--- src/rtl/sod_cursor_ctrl.sv ---
// Input stage for the 4x4 sudoku board: button sync/edge detect, cursor moves with
// auto-repeat, digit-entry pulses gated by the locked diagonal, and cursor blink.
module sod_cursor_ctrl #(
  parameter int unsigned REPEAT_DELAY = 25000000,
  parameter int unsigned REPEAT_RATE  = 10000000,
  parameter int unsigned BLINK_PERIOD = 12500000
) (
  input  logic       i_clk,
  input  logic       i_reset,
  input  logic       i_new_game,
  input  logic       i_up,
  input  logic       i_down,
  input  logic       i_left,
  input  logic       i_right,
  input  logic       i_btn_zero,
  input  logic       i_btn_one,
  input  logic       i_btn_two,
  input  logic       i_btn_three,
  output logic [1:0] o_location_x,
  output logic [1:0] o_location_y,
  output logic       o_zero,
  output logic       o_one,
  output logic       o_two,
  output logic       o_three,
  output logic       o_locked_hit,
  output logic       o_cursor_blink
);

  localparam int unsigned RptMax = (REPEAT_DELAY > REPEAT_RATE) ? REPEAT_DELAY : REPEAT_RATE;
  localparam int unsigned CntW   = $clog2(RptMax);
  localparam int unsigned BlkW   = (BLINK_PERIOD > 1) ? $clog2(BLINK_PERIOD) : 1;
  localparam logic [CntW-1:0] DelayLast = CntW'(REPEAT_DELAY - 1);
  localparam logic [CntW-1:0] RateLast  = CntW'(REPEAT_RATE - 1);
  localparam logic [BlkW-1:0] BlinkLast = BlkW'(BLINK_PERIOD - 1);

  typedef enum logic [1:0] {StIdle, StDelay, StRepeat} state_e;

  // Bit order: {three, two, one, zero, right, left, down, up}
  logic [7:0]      w_raw, r_s1, r_s2, r_prev, w_press;
  logic [3:0]      w_dir_s2, w_digit_sel, r_digit;
  logic            w_digit_any, w_locked, r_locked_hit;
  state_e          r_state, w_state_d;
  logic [1:0]      r_dir, w_dir_d, w_new_dir, w_move_dir;
  logic [CntW-1:0] r_cnt, w_cnt_d;
  logic            w_move, w_move_ok;
  logic [1:0]      r_loc_x, r_loc_y, w_loc_x_d, w_loc_y_d;
  logic [BlkW-1:0] r_bcnt, w_bcnt_d;
  logic            r_blink, w_blink_d;

  assign w_raw = {i_btn_three, i_btn_two, i_btn_one, i_btn_zero, i_right, i_left, i_down, i_up};
  assign w_press     = r_s2 & ~r_prev;
  assign w_dir_s2    = r_s2[3:0];
  assign w_digit_any = |w_press[7:4];
  assign w_locked    = (r_loc_x == r_loc_y);
  assign w_move_ok   = w_move & ~w_digit_any;

  always_comb begin
    w_digit_sel = 4'b0000;
    if (w_press[4])      w_digit_sel = 4'b0001;
    else if (w_press[5]) w_digit_sel = 4'b0010;
    else if (w_press[6]) w_digit_sel = 4'b0100;
    else if (w_press[7]) w_digit_sel = 4'b1000;
  end

  always_comb begin
    w_new_dir = 2'd3;
    if (w_press[0])      w_new_dir = 2'd0;
    else if (w_press[1]) w_new_dir = 2'd1;
    else if (w_press[2]) w_new_dir = 2'd2;
  end

  // Repeat FSM keeps timing even when a digit press suppresses the move.
  always_comb begin
    w_state_d  = r_state;
    w_dir_d    = r_dir;
    w_cnt_d    = r_cnt;
    w_move     = 1'b0;
    w_move_dir = r_dir;
    unique case (r_state)
      StIdle: begin
        if (|w_press[3:0]) begin
          w_state_d  = StDelay;
          w_dir_d    = w_new_dir;
          w_move_dir = w_new_dir;
          w_cnt_d    = '0;
          w_move     = 1'b1;
        end
      end
      StDelay, StRepeat: begin
        if (!w_dir_s2[r_dir]) begin
          w_state_d = StIdle;
          w_cnt_d   = '0;
        end else if (r_cnt == ((r_state == StDelay) ? DelayLast : RateLast)) begin
          w_state_d = StRepeat;
          w_cnt_d   = '0;
          w_move    = 1'b1;
        end else begin
          w_cnt_d = r_cnt + CntW'(1);
        end
      end
      default: begin
        w_state_d = StIdle;
        w_cnt_d   = '0;
      end
    endcase
  end

  always_comb begin
    w_loc_x_d = r_loc_x;
    w_loc_y_d = r_loc_y;
    if (w_move_ok) begin
      case (w_move_dir)
        2'd0:    w_loc_y_d = r_loc_y - 2'd1;
        2'd1:    w_loc_y_d = r_loc_y + 2'd1;
        2'd2:    w_loc_x_d = r_loc_x - 2'd1;
        default: w_loc_x_d = r_loc_x + 2'd1;
      endcase
    end
  end

  always_comb begin
    w_blink_d = r_blink;
    w_bcnt_d  = r_bcnt + BlkW'(1);
    if (w_move_ok) begin
      w_blink_d = 1'b1;
      w_bcnt_d  = '0;
    end else if (r_bcnt == BlinkLast) begin
      w_blink_d = ~r_blink;
      w_bcnt_d  = '0;
    end
  end

  always_ff @(posedge i_clk) begin
    if (i_reset) begin
      r_s1         <= '0;
      r_s2         <= '0;
      r_prev       <= '0;
      r_state      <= StIdle;
      r_dir        <= 2'd0;
      r_cnt        <= '0;
      r_loc_x      <= 2'd1;
      r_loc_y      <= 2'd0;
      r_digit      <= '0;
      r_locked_hit <= 1'b0;
      r_bcnt       <= '0;
      r_blink      <= 1'b1;
    end else begin
      r_s1   <= w_raw;
      r_s2   <= r_s1;
      // Loading prev from s2 on newGame too means a held button yields no edge.
      r_prev <= r_s2;
      if (i_new_game) begin
        r_state      <= StIdle;
        r_dir        <= 2'd0;
        r_cnt        <= '0;
        r_loc_x      <= 2'd1;
        r_loc_y      <= 2'd0;
        r_digit      <= '0;
        r_locked_hit <= 1'b0;
        r_bcnt       <= '0;
        r_blink      <= 1'b1;
      end else begin
        r_state      <= w_state_d;
        r_dir        <= w_dir_d;
        r_cnt        <= w_cnt_d;
        r_loc_x      <= w_loc_x_d;
        r_loc_y      <= w_loc_y_d;
        r_digit      <= w_locked ? 4'b0000 : w_digit_sel;
        r_locked_hit <= w_digit_any & w_locked;
        r_bcnt       <= w_bcnt_d;
        r_blink      <= w_blink_d;
      end
    end
  end

  assign o_location_x   = r_loc_x;
  assign o_location_y   = r_loc_y;
  assign o_zero         = r_digit[0];
  assign o_one          = r_digit[1];
  assign o_two          = r_digit[2];
  assign o_three        = r_digit[3];
  assign o_locked_hit   = r_locked_hit;
  assign o_cursor_blink = r_blink;

endmodule

--- config.mk ---
export PLATFORM = ihp-sg13g2
export DESIGN_NAME = sod_cursor_ctrl
export DESIGN_NICKNAME = d
export VERILOG_FILES = /design/src/rtl/sod_cursor_ctrl.sv
export SDC_FILE = /design/constraint.sdc
export NUM_CORES = 1
export LEC_CHECK = 0
export BUFFER_PORTS_ARGS = -buffer_cell sg13g2_buf_2
export CAP_MARGIN = 10
export CORE_AREA = 30 30 167 170
export CTS_CLUSTER_SIZE = 5
export DETAILED_ROUTE_END_ITERATION = 10
export DIE_AREA = 0 0 197 200
export GPL_ROUTABILITY_DRIVEN = 1
export PLACE_DENSITY = 0.58
export RECOVER_POWER = 100
export SYNTH_ARGS = -nofsm -noshare
export SYNTH_HDL_FRONTEND = slang
export SYNTH_SLANG_ARGS = --single-unit
--- constraint.sdc ---
create_clock -name i_clk -period 4.5 [get_ports i_clk]
set_input_delay 0 -clock i_clk [delete_from_list [all_inputs] [get_ports i_clk]]
set_output_delay 0 -clock i_clk [all_outputs]
set_load 0.005 [all_outputs]
==> results.py, run 1 <==
metrics = {
    "timing": {
        "tightest_slew_ns": 0.419,
        "post-route-min-period_ns": 2.07,
        "skew_ns": 0.00532,
        "timing.hold.ws_ns": 0.191,
        "setup_viol": 0,
        "report.final.hold_viol_count": 0,
        "fanout_violations": 1,
        "rsz0062_at_grt": "false",
        "relSlewSlack_pct": 83.3,
        "setup_tns_ns": 0,
        "drv_slew": 0,
        "fmaxAchievable_mhz": 482,
        "fin_ws_ns": 2.43,
        "min_period_over_period_pct": 46.1,
    },
    "global_route": {
        "grt_max_degree": 17,
        "antenna_found_initial": 0,
        "grt_pass1_vias": 2890,
        "grt_pass1_wl_mm": 17.5,
        "grt.overflow.total": 0,
        "track_usage_pct": 3.82,
    },
    "die": {
        "initial_utilization_pct": 39.7,
        "core_um2": 18600,
        "die_x_um": 197,
        "die_h_um": 200,
        "pin_count": 21,
        "taps": 0,
        "rows": 36,
        "die_area_um2": 39400,
    },
    "synth": {
        "ys_seq_area_share_pct": 57.9,
        "ys_types": 32,
        "ys.flop_type": "dfrbpq_1",
        "synth_area_um2": 7360,
        "synth.avg_cell_area_um2": 18.7,
        "netlist_instances": 394,
        "ys_seq_elements": 87,
        "ys_warn_count": 1,
    },
    "detailed_routing": {
        "drt-vias-per-instance": 5.17,
        "detail_route.iter0.violations": 149,
        "vias": 2759,
        "wl_per_cell_um": 19.5,
        "ant_nets": 0,
        "drc": 0,
        "wl_mm": 10.4,
        "firstDrtPassIters": 4,
    },
    "status": {
        "violations": "fanout limit",
        "outcome": "complete, but fails checks",
    },
    "pwr": {
        "power_per_cell_area_nw_per_um2": 183,
        "irDropWorstVdd_uv": 1750,
        "leakagePower_nw": 650,
    },
    "clock_tree": {
        "cts_setup_buffers": 0,
        "clkSinkCount": 87,
        "root_buffer": "buf_4",
        "clkLatencyLatePin_ns": 0.33,
        "clock_path_buffers": 2,
        "h-tree-depth": 4,
        "cts_buffers": 17,
        "cts_tree": "done",
        "clk_pin_slew_worst_paths_ns": 0.03,
    },
    "flow_run": {
        "maxCapViolCount": 0,
    },
    "critical_path": {
        "r2r-start": "r_state[0]$_SDFFE_PP0P_",
        "cp-startpoint": "r_state[0]$_SDFFE_PP0P_",
        "cp-end-kind": "flop",
        "reg2reg_depth": 9,
        "worstPathMaxFanout": 8,
        "slowest_stage": "nor4_1",
        "cp.required_ns": 4.72,
        "worstSetupPathType": "flop to flop",
        "r2r-end": "r_bcnt[14]$_SDFF_PP0_",
        "r2r_slack_ns": 2.43,
        "max_stage_delay_ns": 0.39,
        "crit_chain": "nor2b_1 > and4_1 > a22oi_1 > nor4_1 > a21o_1 > or2_1 > buf_1 > buf_1 > nor2_1",
        "critPathMostFrequentCell": "buf_1",
        "cp-start-kind": "flop",
        "crit_arrival_ns": 2.29,
        "cp-endpoint": "r_bcnt[14]$_SDFF_PP0_",
    },
    "final_layout": {
        "n_fill_cell": 1094,
        "final_layout_size_suffix_gt1_share_pct": 5.62,
        "multi_input_area_um2": 2880,
        "diodes": 0,
        "nNetsFinal": 538,
        "areaGrowthSynthToFinish_pct": 17.5,
        "regArea_um2": 4260,
    },
    "hold_path": {
        "min_path_type": "input pin to flop",
        "hp-start": "i_btn_three",
    },
    "placement": {
        "preCtsSetupSlack_ns": 2.59,
        "gp_congestion": 0.485,
        "portBuffers": 20,
        "hpwl_mm": 7.78,
    },
}
cells in the final DEF (no fill, tap or decap):
cell type	n
and4_1	5
nor2_1	66
buf_8	16
or3_1	2
nand4_1	16
xor2_1	30
dlygate4sd3_1	10
nor2b_2	1
buf_2	9
nand3b_1	1
mux4_1	1
and3_1	1
dfrbpq_1	87
nor4_1	10
nand2b_1	11
nor3_1	11
nor2b_1	30
buf_4	1
and2_1	12
or2_1	3
inv_1	18
a22oi_1	3
a21oi_1	9
or2_2	2
nand2_1	26
nor4_2	1
tiehi	87
xnor2_1	19
mux2_1	3
a21o_1	3
o21ai_1	8
buf_1	19
nand3_1	13
cells by family (layout without fill, tap and decap cells):
logic type | after synthesis | count (layout) | synth area share (%)
AOI/OAI and AO/OA | 23 | 23 | 3.05
muxes | 4 | 4 | 1.26
and+or+nand+nor | 211 | 211 | 25.5
xor gates and xnor gates | 49 | 49 | 9.66
DFF | 87 | 87 | 57.9
other | 1 | 87 | 0.0985
buffers and inverters | 19 | 73 | 2.61
critical path, delay by kind of cell, from the launching register on:
family | cells | cell delay, ns
DFF | 1 | 0.23
buffers and inverters | 2 | 0.37
AOI/OAI and AO/OA | 2 | 0.35
and+or+nand+nor | 5 | 1.01
flip-flops by register name, indices dropped and copies added, names as in the netlist:
register / count
o_cursor_blink: 1
o_location_x: 2
o_location_y: 2
o_locked_hit: 1
r_bcnt: 24
r_cnt: 25
r_digit: 4
r_dir: 2
r_prev: 8
r_s1: 8
r_s2: 8
r_state: 2
power breakdown:
group | switching [mW] | total [mW] | internal, mW
clock | 0.195 | 0.470 | 0.274
sequential | 0.00418 | 1.06 | 1.06
combinational | 0.0315 | 0.0553 | 0.0238
layer usage:
| metal | up-vias | routed length, um | part of all wire (%) | global-route usage [%] |
|---|---|---|---|---|
| Metal5 | - | 0 | 0 | 0 |
| Metal4 | 0 | 203 | 2.0 | 0 |
| Metal3 | 35 | 4090 | 39 | 5.63 |
| Metal2 | 1158 | 6110 | 59 | 10.2 |
| Metal1 | 1566 | - | - | - |
synthesized netlist by cell type, types with 11 or more instances:
cell type	instances	area share, %
and2_1	12	1.5
nand3_1	13	1.6
nor2b_1	29	3.6
nor3_1	11	1.4
nor2_1	65	6.4
nand4_1	16	2.4
nand2b_1	11	1.4
xnor2_1	19	3.7
dfrbpq_1	87	58
xor2_1	30	5.9
nand2_1	26	2.6
area by class of cell:
class	count	area share [%]
clock buffer	17	4.53
clock inverter	9	0.566
inverter	9	0.566
multi-input combinational	287	33.3
sequential	87	49.3
tie	87	7.30
timing repair buffer	38	4.43
how the worst min path moves through the flow:
stage / to / cells after the start
floorplan: r_s1[5]$_SDFF_PP0_ / 1
global placement: r_s1[5]$_SDFF_PP0_ / 2
detailed placement: r_s1[2]$_SDFF_PP0_ / 2
CTS: r_s1[5]$_SDFF_PP0_ / 3
global route: r_s1[2]$_SDFF_PP0_ / 3
finish: r_s1[7]$_SDFF_PP0_ / 3
metrics by stage:
step / util, % / instances / total power, mW / instance area, um^2
2_1_floorplan: - / 480 / 1.11 / 7990
3_3_place_gp: 43.6 / 498 / 1.12 / 8080
3_5_place_dp: 43.6 / 498 / 1.12 / 8080
4_1_cts: 46.8 / 534 / 1.60 / 8690
5_1_grt: 46.6 / 534 / 1.64 / 8650
6_report: 46.6 / 534 / 1.59 / 8650
what timing repair did:
item	4_1_cts	5_1_grt
gates resized for setup	0	0
endpoints found under the hold margin	18	0
hold buffers	10	0
Power figures use the tool's default switching activity.
==> inputs of run 2 (changes only) <==
clock period = 2 ns   (was 4.5 ns; I/O delays follow)
==> run 2 against run 1 <==
Cell area increased by 0.57%. Power grew 130%. Combinational power is 130% higher. Sequential share of layout area is 0.28 points lower. Sequential power rose by 130%. Fmax up 15%. Utilization rose by 0.26 points. Critical endpoint is now r_bcnt[21]$_SDFF_PP0_. The run still ends with fanout limit unresolved.
==> results.py, run 2 (synthesis gave the netlist of run 1 again) <==
metrics = {
    "clock_tree": {
        "cts_setup_buffers": 0,
        "h-tree-depth": 4,
        "clock_path_buffers": 2,
        "root_buffer": "buf_4",
        "cts_hold_buffers": 11,
        "cts_buffers": 17,
        "clk_pin_slew_worst_paths_ns": 0.04,
        "clkLatencyLatePin_ns": 0.33,
        "cts_resized": 0,
        "cts_tree": "done",
        "clkSinkCount": 87,
    },
    "global_route": {
        "grt_max_degree": 17,
        "grt.overflow.total": 0,
        "track_usage_pct": 3.81,
        "antenna_found_initial": 0,
        "grt_pass1_vias": 2959,
        "grt_pass1_wl_mm": 17.6,
    },
    "flow_run": {
        "maxCapViolCount": 0,
    },
    "final_layout": {
        "largest_reg_flops": 25,
        "regArea_um2": 4260,
        "n_fill_cell": 1117,
        "diodes": 0,
        "areaGrowthSynthToFinish_pct": 18.1,
        "top_register": "r_cnt",
        "multi_input_area_um2": 2900,
        "final_layout_size_suffix_gt1_share_pct": 6.15,
        "final_area_um2": 8700,
        "layout_common_cells": "87 x dfrbpq_1, 87 x tiehi, 65 x nor2_1",
        "nNetsFinal": 541,
        "top_regs": "r_cnt x25, r_bcnt x24",
    },
    "timing": {
        "fmaxAchievable_mhz": 555,
        "tightest_slew_ns": 0.421,
        "skew_ns": 0.0101,
        "setup_tns_ns": 0,
        "timing.hold.ws_ns": 0.195,
        "rsz0062_at_grt": "false",
        "fanout_violations": 1,
        "report.final.hold_viol_count": 0,
        "min_period_over_period_pct": 90.1,
        "setup_viol": 0,
        "drv_slew": 0,
        "post-route-min-period_ns": 1.80,
        "relSlewSlack_pct": 83.2,
    },
    "critical_path": {
        "worstPathMaxFanout": 8,
        "max_stage_delay_ns": 0.30,
        "cp.required_ns": 2.20,
        "cp-end-kind": "flop",
        "crit_chain": "nor2b_2 > nor4_1 > a22oi_1 > nor4_2 > a21o_1 > or2_1 > buf_1 > nor2_1",
        "crit_arrival_ns": 2.00,
        "cp-start-kind": "flop",
        "slowest_stage": "nor4_2",
        "r2r-start": "r_state[0]$_SDFFE_PP0P_",
        "worstSetupPathType": "flop to flop",
        "cp-startpoint": "r_state[0]$_SDFFE_PP0P_",
    },
    "placement": {
        "gp_congestion": 0.484,
        "hpwl_mm": 7.60,
        "placed_cell_area_um2": 8100,
        "portBuffers": 20,
    },
    "status": {
        "violations": "fanout limit",
        "outcome": "complete, but fails checks",
    },
    "detailed_routing": {
        "drt-vias-per-instance": 5.13,
        "firstDrtPassIters": 4,
        "metal3_length_mm": 4.33,
        "drc": 0,
        "routed-wl-metal4_um": 96,
        "ant_nets": 0,
        "wl_metal2_mm": 5.84,
        "wl_mm": 10.3,
        "wl_per_cell_um": 19.1,
        "vias": 2755,
        "detail_route.iter0.violations": 107,
    },
    "die": {
        "die_area_um2": 39400,
        "taps": 0,
        "core_um2": 18600,
        "initial_utilization_pct": 39.7,
        "rows": 36,
        "die_x_um": 197,
        "die_h_um": 200,
        "pin_count": 21,
    },
    "pwr": {
        "power_per_cell_area_nw_per_um2": 410,
        "leakagePower_nw": 645,
        "irDropWorstVdd_uv": 3980,
    },
    "hold_path": {
        "min_path_type": "input pin to flop",
        "hp-start": "i_btn_two",
    },
}
## run 2: changes by cell type in the layout (fill, tap and decap cells not counted)
cell,previous run,this run
nor4_2,1,2
nor2b_1,30,29
buf_1,19,21
dlygate4sd3_1,10,11
nor2_2,0,1
nor4_1,10,9
nor2_1,66,65
nor2b_2,1,2
## run 2: critical path: cells and delay by family, from the launching register on
kind,cells,cell delay [ns]
buffers and inverters,1,0.20
AND/OR/NAND/NOR,5,0.88
flip-flops,1,0.21
AO/OA/AOI/OAI,2,0.40
## run 2: area by class of cell
class / instances / share of cell area, %
Inverter: 9 / 0.563
Multi-Input combinational cell: 287 / 33.4
Clock inverter: 9 / 0.563
Tie cell: 87 / 7.26
Sequential cell: 87 / 49.0
Clock buffer: 17 / 4.50
Timing Repair Buffer: 41 / 4.75
## run 2: final timing paths
kind	to	slack, ns	depth (start not counted)
min	r_s1[6]$_SDFF_PP0_	0.20	3
max reg2reg	r_bcnt[21]$_SDFF_PP0_	0.20	8
min reg2reg	r_s2[5]$_SDFF_PP0_	0.26	1
max	r_bcnt[21]$_SDFF_PP0_	0.20	8
## run 2: through the flow
step | setup slack [ns] | util, % | std cells | power (mW)
global route | 0.0560 | 46.9 | 537 | 3.69
finish | 0.199 | 46.9 | 537 | 3.57
CTS | 0.189 | 47.0 | 537 | 3.60
detailed placement | 0.225 | 43.7 | 500 | 2.52
floorplan | 0.579 | - | 480 | 2.50
global placement | 0.234 | 43.7 | 500 | 2.52
## run 2: layer usage
metal	global-route usage [%]	share of wire, %	vias to the layer above
Metal4	0	0.94	0
Metal1	-	-	1575
Metal3	6.00	42	25
Metal2	9.66	57	1155
Metal5	0	0	-
## run 2: where the power goes
group / internal, mW / total, mW / switching [mW]
sequential: 2.38 / 2.39 / 0.00905
combinational: 0.0554 / 0.127 / 0.0717
clock: 0.615 / 1.06 / 0.440
==> inputs of run 3 (changes only) <==
ABC_CLOCK_PERIOD_IN_PS = 2000   (was default)
CELL_PAD_IN_SITES_DETAIL_PLACEMENT = 0   (was default)
CELL_PAD_IN_SITES_GLOBAL_PLACEMENT = 2   (was default)
PLACE_DENSITY = 0.77   (was 0.58)
==> run 3 against run 2 <==
The run still ends with fanout limit unresolved. Clock power about the same. Combinational power rose by 4%. First-iteration DRC count is 31% lower. Register-to-register slack better by 0.03 ns. Largest power group unchanged. Count of clock-buffer cells in the layout is the same. Non-clock buffer count is 3 higher. Sequential power hardly changed. Global-route usage up 0.089 points. Clock skew is 0.0047 ns lower. Utilization rose by 0.22 points.
==> results.py, run 3 (synthesis gave the netlist of run 1 again) <==
metrics = {
    "status": {
        "outcome": "complete, but fails checks",
        "violations": "fanout limit",
    },
    "final_layout": {
        "areaGrowthSynthToFinish_pct": 18.7,
        "largest_reg_flops": 25,
        "fin_util_pct": 47.1,
        "diodes": 0,
        "n_fill_cell": 1089,
        "final_layout_size_suffix_gt1_share_pct": 5.74,
        "layout_common_cells": "87 x dfrbpq_1, 87 x tiehi, 66 x nor2_1",
        "final_area_um2": 8740,
        "top_regs": "r_cnt x25, r_bcnt x24",
        "nNetsFinal": 544,
        "top_register": "r_cnt",
    },
    "global_route": {
        "grt_pass1_wl_mm": 17.6,
        "track_usage_pct": 3.90,
        "grt_pass1_vias": 2975,
        "grt_max_degree": 17,
        "antenna_found_initial": 0,
        "grt.overflow.total": 0,
    },
    "placement": {
        "gp_congestion": 0.499,
        "portBuffers": 20,
        "hpwl_mm": 7.76,
        "placed_cell_area_um2": 8100,
    },
    "critical_path": {
        "cp.required_ns": 2.22,
        "worstPathMaxFanout": 8,
        "slowest_stage": "nor4_2",
        "crit_chain": "nor2b_1 > and4_1 > a22oi_1 > nor4_2 > a21o_1 > or2_1 > buf_1 > nor2_1",
        "cp-end-kind": "flop",
        "worstSetupPathType": "flop to flop",
        "crit_arrival_ns": 1.99,
        "max_stage_delay_ns": 0.26,
        "cp-start-kind": "flop",
    },
    "pwr": {
        "power_mw": 3.59,
        "power_per_cell_area_nw_per_um2": 411,
        "leakagePower_nw": 644,
        "irDropWorstVdd_uv": 3940,
    },
    "die": {
        "rows": 36,
        "die_x_um": 197,
        "initial_utilization_pct": 39.7,
        "die_h_um": 200,
        "die_area_um2": 39400,
        "core_um2": 18600,
        "taps": 0,
        "pin_count": 21,
    },
    "timing": {
        "report.final.hold_viol_count": 0,
        "min_period_over_period_pct": 88.4,
        "setup_tns_ns": 0,
        "tightest_slew_ns": 0.444,
        "fmaxAchievable_mhz": 566,
        "skew_ns": 0.00543,
        "relSlewSlack_pct": 82.3,
        "drv_slew": 0,
        "rsz0062_at_grt": "false",
        "post-route-min-period_ns": 1.77,
        "fanout_violations": 1,
        "setup_viol": 0,
        "timing.hold.ws_ns": 0.183,
    },
    "clock_tree": {
        "cts_buffers": 17,
        "clkLatencyLatePin_ns": 0.34,
        "clkSinkCount": 87,
        "h-tree-depth": 4,
        "clock_path_buffers": 2,
        "clk_pin_slew_worst_paths_ns": 0.04,
        "root_buffer": "buf_4",
        "cts_tree": "done",
    },
    "detailed_routing": {
        "drc": 0,
        "detail_route.iter0.violations": 74,
        "vias": 2751,
        "routed.top_layer": "Metal4",
        "wl_per_cell_um": 19.5,
        "metal3_length_mm": 4.78,
        "routed-wl-metal4_um": 40,
        "wl_metal2_mm": 5.68,
        "firstDrtPassIters": 4,
        "ant_nets": 0,
        "wl_mm": 10.5,
        "drt-vias-per-instance": 5.09,
    },
    "flow_run": {
        "maxCapViolCount": 0,
    },
    "hold_path": {
        "min_path_type": "input pin to flop",
    },
}
run 3: changes by cell type in the layout (fill, tap and decap cells not counted), sizes merged:
cell         change
dlygate4sd3      +3
run 3: final cells by class:
type,count,area [um^2],area share (%)
Inverter,9,49.0,0.560
Timing Repair Buffer,44,463,5.29
Multi-Input combinational cell,287,2900,33.1
Sequential cell,87,4260,48.8
Clock buffer,17,392,4.48
Tie cell,87,631,7.22
Clock inverter,9,49.0,0.560
run 3: through the flow:
| step | cells | setup slack, ns |
|---|---|---|
| 2_1_floorplan | 480 | 0.579 |
| 3_3_place_gp | 500 | 0.321 |
| 3_5_place_dp | 500 | 0.262 |
| 4_1_cts | 540 | 0.247 |
| 5_1_grt | 540 | 0.0592 |
| 6_report | 540 | 0.233 |
run 3: critical path, delay by kind of cell, from the launching register on:
family / cells / cell delay, ns
AND/OR/NAND/NOR: 5 / 0.90
buffers and inverters: 1 / 0.18
flip-flops: 1 / 0.23
AO/OA/AOI/OAI: 2 / 0.33
run 3: worst paths after layout:
kind	start	to	slack, ns	depth (start not counted)
worst max-delay path	r_state[0]$_SDFFE_PP0P_	r_bcnt[15]$_SDFF_PP0_	0.23	8
worst min-delay path	i_right	r_s1[3]$_SDFF_PP0_	0.18	3
worst max register to register	r_state[0]$_SDFFE_PP0P_	r_bcnt[15]$_SDFF_PP0_	0.23	8
worst min register to register	r_s1[1]$_SDFF_PP0_	r_s2[1]$_SDFF_PP0_	0.26	1
run 3: where the power goes:
part / internal (mW) / switching (mW)
clock: 0.617 / 0.455
sequential: 2.38 / 0.00949
combinational: 0.0582 / 0.0733
total: 3.05 / 0.538
run 3: repair_timing:
action | CTS | global route
setup buffers | 0 | 0
hold buffers | 14 | 0
gates resized for setup | 0 | 0
hold endpoints to repair | 15 | 0
run 3: per-layer routing:
metal	up-vias	GRT usage (%)
Metal1	1581	-
Metal2	1160	9.47
Metal3	10	6.45
Metal4	0	0
Metal5	-	0
